===== config.mk =====
export PLATFORM = ihp-sg13g2
export DESIGN_NAME = level_loader
export DESIGN_NICKNAME = d
export VERILOG_FILES = /design/src/rtl/level_loader.sv
export SDC_FILE = /design/constraint.sdc
export NUM_CORES = 2
export LEC_CHECK = 0
export BUFFER_PORTS_ARGS = -buffer_cell sg13g2_buf_1
export CAP_MARGIN = 20
export CORE_AREA = 22 22 658 661
export CTS_BUF_LIST = sg13g2_buf_8
export DETAILED_ROUTE_END_ITERATION = 16
export DIE_AREA = 0 0 680 683
export PLACE_DENSITY = 0.71
export RECOVER_POWER = 100
export SLEW_MARGIN = 20
export SYNTH_ARGS = -nofsm -noshare
export SYNTH_HDL_FRONTEND = slang
export SYNTH_SLANG_ARGS = --single-unit

===== constraint.sdc =====
create_clock -name Clk -period 1.7 [get_ports Clk]
set_input_delay 0.17 -clock Clk [delete_from_list [all_inputs] [get_ports Clk]]
set_output_delay 0.17 -clock Clk [all_outputs]
set_load 0.005 [all_outputs]

===== src/rtl/level_loader.sv =====
`default_nettype none
// ============================================================================
// Module   : level_loader
// Brief    : Streams one level's 40 scene descriptors from the level ROM into
//            a shadow buffer and commits them to the active tables atomically
//            at the next frame boundary.
// Revision : 1.0 - initial release
// ============================================================================
module level_loader #(
    parameter int NUM_LEVELS   = 4,
    parameter int LEVEL_STRIDE = 64
) (
    input  logic        Clk,
    input  logic        Reset,
    input  logic        load_req,
    input  logic [1:0]  level,
    input  logic        frame_start,
    output logic [7:0]  rom_addr,
    input  logic [28:0] rom_data,
    output logic [28:0] info_ground [16],
    output logic [28:0] info_fence  [16],
    output logic [9:0]  info_exit   [2],
    output logic [20:0] info_spince [6],
    output logic        busy,
    output logic        load_done,
    output logic [1:0]  active_level
);

    localparam int         c_LVL_W    = (NUM_LEVELS > 1) ? $clog2(NUM_LEVELS) : 1;
    localparam int         c_WORDS    = 40;
    localparam logic [5:0] c_LAST_OFF = 6'd39;
    localparam logic [7:0] c_STRIDE   = 8'(LEVEL_STRIDE);

    localparam logic [1:0] c_ST_IDLE  = 2'd0;
    localparam logic [1:0] c_ST_FETCH = 2'd1;
    localparam logic [1:0] c_ST_DRAIN = 2'd2;
    localparam logic [1:0] c_ST_WAIT  = 2'd3;

    logic [1:0]         r_state;
    logic [c_LVL_W-1:0] r_level;
    logic [5:0]         r_off;
    logic [28:0]        r_shadow [c_WORDS];

    logic [c_LVL_W-1:0] w_lvl_in;
    logic [7:0]         w_base;
    logic               w_accept;

    assign w_lvl_in = level[c_LVL_W-1:0];
    assign w_base   = 8'(w_lvl_in) * c_STRIDE;
    // A request restarts the load from IDLE or WAIT_FRAME and beats a same-cycle commit.
    assign w_accept = load_req && ((r_state == c_ST_IDLE) || (r_state == c_ST_WAIT));
    assign busy     = (r_state != c_ST_IDLE);

    always_ff @(posedge Clk) begin
        if (Reset) begin
            r_state      <= c_ST_IDLE;
            r_level      <= '0;
            r_off        <= '0;
            rom_addr     <= '0;
            load_done    <= 1'b0;
            active_level <= '0;
            for (int i = 0; i < 16; i++) begin
                info_ground[i] <= '0;
                info_fence[i]  <= '0;
            end
            for (int i = 0; i < 2; i++) info_exit[i] <= '0;
            for (int i = 0; i < 6; i++) info_spince[i] <= '0;
        end else begin
            load_done <= 1'b0;
            if (w_accept) begin
                r_state  <= c_ST_FETCH;
                r_level  <= w_lvl_in;
                r_off    <= '0;
                rom_addr <= w_base;
            end else begin
                case (r_state)
                    c_ST_FETCH: begin
                        if (r_off == c_LAST_OFF) begin
                            r_state <= c_ST_DRAIN;
                        end else begin
                            r_off    <= r_off + 6'd1;
                            rom_addr <= rom_addr + 8'd1;
                        end
                    end
                    c_ST_DRAIN: r_state <= c_ST_WAIT;
                    c_ST_WAIT: begin
                        if (frame_start) begin
                            r_state      <= c_ST_IDLE;
                            load_done    <= 1'b1;
                            active_level <= 2'(r_level);
                            for (int i = 0; i < 16; i++) begin
                                info_ground[i] <= r_shadow[i];
                                info_fence[i]  <= r_shadow[16 + i];
                            end
                            for (int i = 0; i < 2; i++) info_exit[i] <= r_shadow[32 + i][9:0];
                            for (int i = 0; i < 6; i++) info_spince[i] <= r_shadow[34 + i][20:0];
                        end
                    end
                    default: r_state <= c_ST_IDLE;
                endcase
            end
        end
    end

    // ROM data lags the address by one cycle, so each write lands one slot behind r_off.
    always_ff @(posedge Clk) begin
        if ((r_state == c_ST_FETCH) && (r_off != 6'd0)) begin
            r_shadow[r_off - 6'd1] <= rom_data;
        end else if (r_state == c_ST_DRAIN) begin
            r_shadow[c_LAST_OFF] <= rom_data;
        end
    end

endmodule
`default_nettype wire

# Word-level counts from Yosys, hierarchy flattened
# Memories as Yosys holds them, arrays and structs flattened. A register that Yosys moved wholly into a read port is not among the register bits.
# Index checks and enable logic that the tools add are counted.
# W data, S select, Z words.
word_totals:
  out_inout_bits: 1086
  ramBits: 1160
  register_bits: 21
  mem_count: 1
op_classes:
  reduce_logical: 15
  mux: 16
  addsub: 3
  eq_ne: 9
  bitwise: 3
memory_table:
  columns: ["memory", "words", "width", "read_ports", "rd_ports_with_merged_regs", "write_ports", "line", "source"]
  rows:
  - ["r_shadow", 40, 29, 40, 40, 1, "42", "logic [28:0] r_shadow [c_WORDS];"]
ops:
  columns: ["op", "n"]
  rows:
  - ["$mux W29", 1]
  - ["$reduce_or A29 Y1", 1]
  - ["$mux W8", 3]
  - ["$add A8 B1 Y8 const B", 1]
  - ["$mux W1", 8]
  - ["$reduce_and A2 Y1", 4]
  - ["$add A6 B1 Y6 const B", 1]
  - ["$eq A6 B6 Y1 const B", 1]
  - ["$mux W6", 1]
  - ["$ne A2 B2 Y1 const B", 3]
  - ["$ne A3 B3 Y1 const B", 2]
  - ["$pmux W2 S3", 1]
  - ["$reduce_bool A6 Y1", 1]
  - ["$sub A6 B1 Y6 const B", 1]
  - ["$eq A2 B2 Y1 const B", 2]
  - ["$mux W2", 2]
  - ["$reduce_bool A2 Y1", 2]
  - ["$not A1 Y1", 3]
  - ["$reduce_and A3 Y1", 1]
  - ["$reduce_or A3 Y1", 1]
  - ["$eq A2 B1 Y1 const B", 1]
  - ["$logic_and A1 B1 Y1", 2]
  - ["$logic_not A2 Y1", 1]
  - ["$reduce_or A2 Y1", 1]
  - ["$logic_or A1 B1 Y1", 1]

# Logic depth before layout (Yosys ltp)
logic_depth:
  depth_word: 6
  mapped_depth: 11
  depth_no_buf: 5

# Least setup slack after synthesis
# OpenSTA, ideal clock, no wires.
synth_timing:
  path_type: "register -> register"
  start: "register r_off[0]"
  end: "memory r_shadow[14][18]"
  t_arrival_ns: 1.219
  path_slack_ns: 0.363
  n_path_buf: 5
  period_less_slack_ns: 1.337
  path_stages_with_launch: 11
  cell_sequence: "dfrbpq_1 > buf_8 > nor3_2 > buf_8 > mux2_1 > nor3_1 > buf_4 > nand2_2 > buf_4 > buf_8 > mux2_1"
synth_between:
  elab_chain_len: 6
  elab_cells_between_ends: 10
  classes_between: "add/sub: 1; mux: 6; reduce/logical: 3"
synth_rtl:
  columns: ["element", "line", "source"]
  rows:
  - ["start, declared", "41", "logic [5:0] r_off;"]
  - ["start signal, assigned", "81", "r_off <= r_off + 6'd1;"]
  - ["$reduce_bool A6 Y1", "107", "if ((r_state == c_ST_FETCH) && (r_off != 6'd0)) begin"]
  - ["$logic_and A1 B1 Y1", "107", null]
  - ["$mux W1", "107", null]
  - ["$mux W1 (implied by the code)", "110", "r_shadow[c_LAST_OFF] <= rom_data;"]
  - ["$reduce_or A29 Y1 (no line)", null, null]
  - ["$mux W6 (no line) or $mux W1 (tied branches)", null, null]
  - ["end, declared", "42", null]
# Several ways; a longest one is shown, not always the timed one.

# Worst setup path in the final report
layout_timing:
  start: "register r_state[0]"
  end: "memory r_shadow[26][13]"
layout_between:
  elab_chain_len: 6
  elab_cells_between_ends: 11
  classes_between: "eq/ne: 2; mux: 7; reduce/logical: 2"
layout_rtl:
  columns: ["element", "line", "source"]
  rows:
  - ["start, declared", "39", "logic [1:0] r_state;"]
  - ["start signal, assigned", "56", "r_state <= c_ST_IDLE;"]
  - ["start signal, assigned", "71", "r_state <= c_ST_FETCH;"]
  - ["start signal, assigned", "79", "r_state <= c_ST_DRAIN;"]
  - ["$eq A2 B2 Y1 or $eq A2 B1 Y1 (tied branches)", "109, 107", null]
  - ["$mux W1 or $logic_and A1 B1 Y1 (tied branches)", "109, 107", null]
  - ["$mux W1", "107", null]
  - ["$mux W1 (implied by the code)", "110", null]
  - ["$reduce_or A29 Y1 (no line)", null, null]
  - ["$mux W6 (no line) or $mux W1 (tied branches)", null, null]
# Several ways; a longest one is shown, not always the timed one.

==> qor.csv <==
stage;metric;value;unit
sta;post-route clock period utilization;0.952;
grt;residual overflow from global routing;0;
floorplan;# IOs;1121;
drt;Vias;64100;
final_layout;Total Nets Final;11500;
sta;Worst Skew;0.0373;ns
pwr;power per cell area;524;nW/um^2
synth;count of synthesis-stage warnings from yosys;1;
pwr;fraction of power consumed by the clock network;0.298;
setup_path;arrival time worst endpoint;2.05;ns
sta;final hold violation count;0;
cts;CTS max path bufs;4;
sta;upper clock frequency limit;618;MHz
drt;final wirelength;437000;um
setup_path;peak fanout along the critical path;7;
final_layout;fill cell instance count of the final layout;22100;
grt;total track usage;0.117;
cts;H-tree depth;6;
floorplan;floorplan die height;683;um
setup_path;required time at the endpoint of the critical path;2.13;ns
sta;post-layout minimum cycle time;1.62;ns
pwr;Int Pwr;88200;uW
grt;vias in the first global route;65100;
pwr;switching portion of total power;0.154;
sta;Final Setup Violations;0;
cts;Clock Latency Late Sink;0.55;ns
sta;unrepaired setup endpoints after global routing;yes;
synth;Post-Synthesis Cells;7295;
placed_design;number of buffers inserted by port buffering;1120;
synth;share of the yosys chip area belonging to registers;0.660;
floorplan;Die W;680;um
cts;Clk pin slew, worst setup/hold paths;0.04;ns
pwr;relative contribution of sequential cells to total power;0.675;
synth;number of distinct library cells after synthesis;34;
sta;Worst Max-Slew Pin Slew;0.667;ns
floorplan;starting density of the core;0.399;
sta;Slew Limit Headroom;0.734;
drt;post-detailed-route count of antenna-violating nets;0;
drt;average wire per standard cell;37.9;um
placed_design;estimated wirelength of the detail-placed design;354000;um
floorplan;number of rows in the core area;168;
setup_path;Worst Setup Path Type;reg2reg;
hold_path;min-delay worst type;in2reg;
placed_design;number of cells in the design after placement;11000;
final_layout;synthesis-to-finish area growth;23.5;%
setup_path;Worst setup SP type;flip-flop;
pwr;worst vdd ir;0.0343;V
run_status;violated checks;max-fanout violations;
synth;Post-Syn Area per Cell;22.1;sq um
placed_design;gp weighted congestion;0.606;
drt;post-DR vias/cell;5.56;
cts;TritonCTS clock tree;done;
final_layout;Cell Count, Final, Fillers Out;11500;
drt;DRT iter0 DRCs;3789;
final_layout;fraction of final layout cells sized beyond drive strength 1;0.0833;
cts;root cell of the clock tree;buf_8;
cts;total CTS buffers;354;
pwr;leakage power total;14.0;uW
floorplan;area of the die;464000;sq um
run_status;status;complete, but fails checks;
final_layout;final core utilization;0.493;
cts;number of sinks on the clock net;2169;
grt;pin count of the biggest net entering global routing;17;
sta;pins over their fanout limit;5;
grt;initial antenna violation count;11;
floorplan;well tap count;0;
drt;TritonRoute pass-1 iters;5;
pwr;share of total power in combinational logic;0.027;
run;max-capacitance violation count;0;
drt;number of remaining DRC errors;0;
setup_path;FF-to-FF setup slack;0.08;ns
sta;max-slew violations;0;
grt;first-pass GRT wire length;600000;um
pwr;switching pwr;16100;uW
setup_path;Crit. End Element;flip-flop;
synth;area of the mapped netlist;161000;sq um
synth;post-synthesis register bit count;2169;
floorplan;core region area;404000;sq um
per-stage QoR:
step                      hold WS (ns)  cell area (sq um)  setup slack, ns  TNS, ns  power [uW]
after floorplan                  0.272             177000            0.363        0       72400
after global placement           0.279             188000           -0.123   -12.35       73600
after detailed placement         0.283             188000           -0.109   -13.27       73700
after CTS                      0.00785             198000         0.000683        0      104000
after global routing            0.0709             199000          -0.0203   -0.505      106000
final                            0.219             199000           0.0811        0      104000
worst paths after layout:
kind	start	endpoint	cells after the start
max	r_state[0]$_SDFFE_PP0P_	r_shadow[26][13]$_DFFE_PP_	7
min	rom_data[20]	r_shadow[31][20]$_DFFE_PP_	2
max reg2reg	r_state[0]$_SDFFE_PP0P_	r_shadow[26][13]$_DFFE_PP_	7
min reg2reg	r_shadow[23][1]$_DFFE_PP_	info_fence[233]$_SDFFE_PP0P_	2
sequential cells by signal (all words and copies together) (netlist names):
register and cells:
load_done 1, r_shadow 1074, r_level 2, r_state 2, info_exit 20, info_fence 464
rom_addr 8, info_ground 464, r_off 6, active_level 2, info_spince 126
layer usage:
metal | track usage | wire length [um] | share of wire
Metal5 | 0 | 192 | 0.00044
Metal4 | 0.00651 | 17600 | 0.040
Metal3 | 0.191 | 196000 | 0.45
Metal2 | 0.280 | 223000 | 0.51
synth_stat cells:
cell | count | share of area
buf_1 | 281 | 0.013
inv_1 | 3 | 0.00010
tiehi | 1 | 0.000045
nand2_1 | 2173 | 0.098
nand2_2 | 26 | 0.0018
or2_1 | 1 | 0.000056
nor3_1 | 12 | 0.00068
a21o_1 | 2 | 0.00016
buf_4 | 153 | 0.014
nand2b_1 | 7 | 0.00039
nand3_1 | 8 | 0.00045
xnor2_1 | 4 | 0.00036
and4_1 | 1 | 0.000090
nor2b_1 | 2 | 0.00011
buf_8 | 100 | 0.015
inv_2 | 1 | 0.000045
nand4_1 | 4 | 0.00027
nor3_2 | 1 | 0.00010
xor2_1 | 5 | 0.00045
dfrbpq_1 | 2169 | 0.66
buf_2 | 120 | 0.0068
nor2_2 | 4 | 0.00027
a21oi_1 | 1085 | 0.061
and2_1 | 2 | 0.00011
nor4_1 | 2 | 0.00014
mux2_1 | 1075 | 0.12
nor2b_2 | 1 | 0.000079
buf_16 | 16 | 0.0045
and3_1 | 4 | 0.00032
nand3b_1 | 4 | 0.00032
nor2_1 | 20 | 0.00090
a22oi_1 | 3 | 0.00020
or3_1 | 3 | 0.00024
nor4_2 | 2 | 0.00027
worst max-delay path: stages, from the launching register on:
cell and delay [ns]:
dfrbpq_1 0.24, nor2b_2 0.21, nand3_1 0.16, nor2_2 0.10, buf_1 0.21, nand2_2 0.23
buf_2 0.20, mux2_1 0.16
final cells by class:
cell class | count | area (sq um) | area share
Multi-Input combinational cell | 4451 | 46400 | 0.233
Clock inverter | 5 | 34.5 | 0.000173
Timing Repair Buffer | 2300 | 20800 | 0.105
Sequential cell | 2169 | 106000 | 0.534
Antenna cell | 27 | 147 | 0.000739
Tie cell | 2169 | 15700 | 0.0791
Inverter | 4 | 23.6 | 0.000119
Clock buffer | 403 | 9510 | 0.0478
logic make-up (layout without fill, tap and decap cells):
| group | after synthesis | in the layout | share of synthesized area |
|---|---|---|---|
| other | 1 | 2196 | 0.0000451 |
| AOI/OAI and AO/OA | 1090 | 1090 | 0.0615 |
| muxes | 1075 | 1075 | 0.121 |
| xor gates and xnor gates | 9 | 9 | 0.000811 |
| buffers and inverters | 674 | 2712 | 0.0525 |
| DFF | 2169 | 2169 | 0.660 |
| and+or+nand+nor | 2277 | 2277 | 0.104 |
power groups by stage:
| stage | Sequential, uW | Combinational (uW) | Clock (uW) |
|---|---|---|---|
| floorplan | 70700 | 1610 | 0 |
| global placement | 71100 | 2560 | 0 |
| detailed placement | 71100 | 2620 | 0 |
| CTS | 70500 | 2690 | 31000 |
| global route | 70500 | 3080 | 32900 |
| finish | 70500 | 2770 | 31100 |
cell usage in the layout (no fill, tap or decap), drive strengths merged:
cell type,n
buf,2668
nand2,2199
tiehi,2169
dfrbpq,2169
a21oi,1085
mux2,1075
dlygate4sd3,35
antennanp,27
nor2,24
nor3,13
inv,9
nand3,8
nand2b,7
xor2,5
nand4,4
xnor2,4
nand3b,4
and3,4
nor4,4
or3,3
a22oi,3
nor2b,3
a21o,2
and2,2
or2,1
and4,1
what timing repair did:
action | 4_1_cts | 5_1_grt
setup endpoints to repair | 589 | 409
resized for setup | 21 | 49
gates cloned | 0 | 0
hold buffers | 32 | 3
pin swaps | 7 | 6
hold endpoints to repair | 106 | 10
setup buffers | 18 | 15
Power figures use the tool's default switching activity.
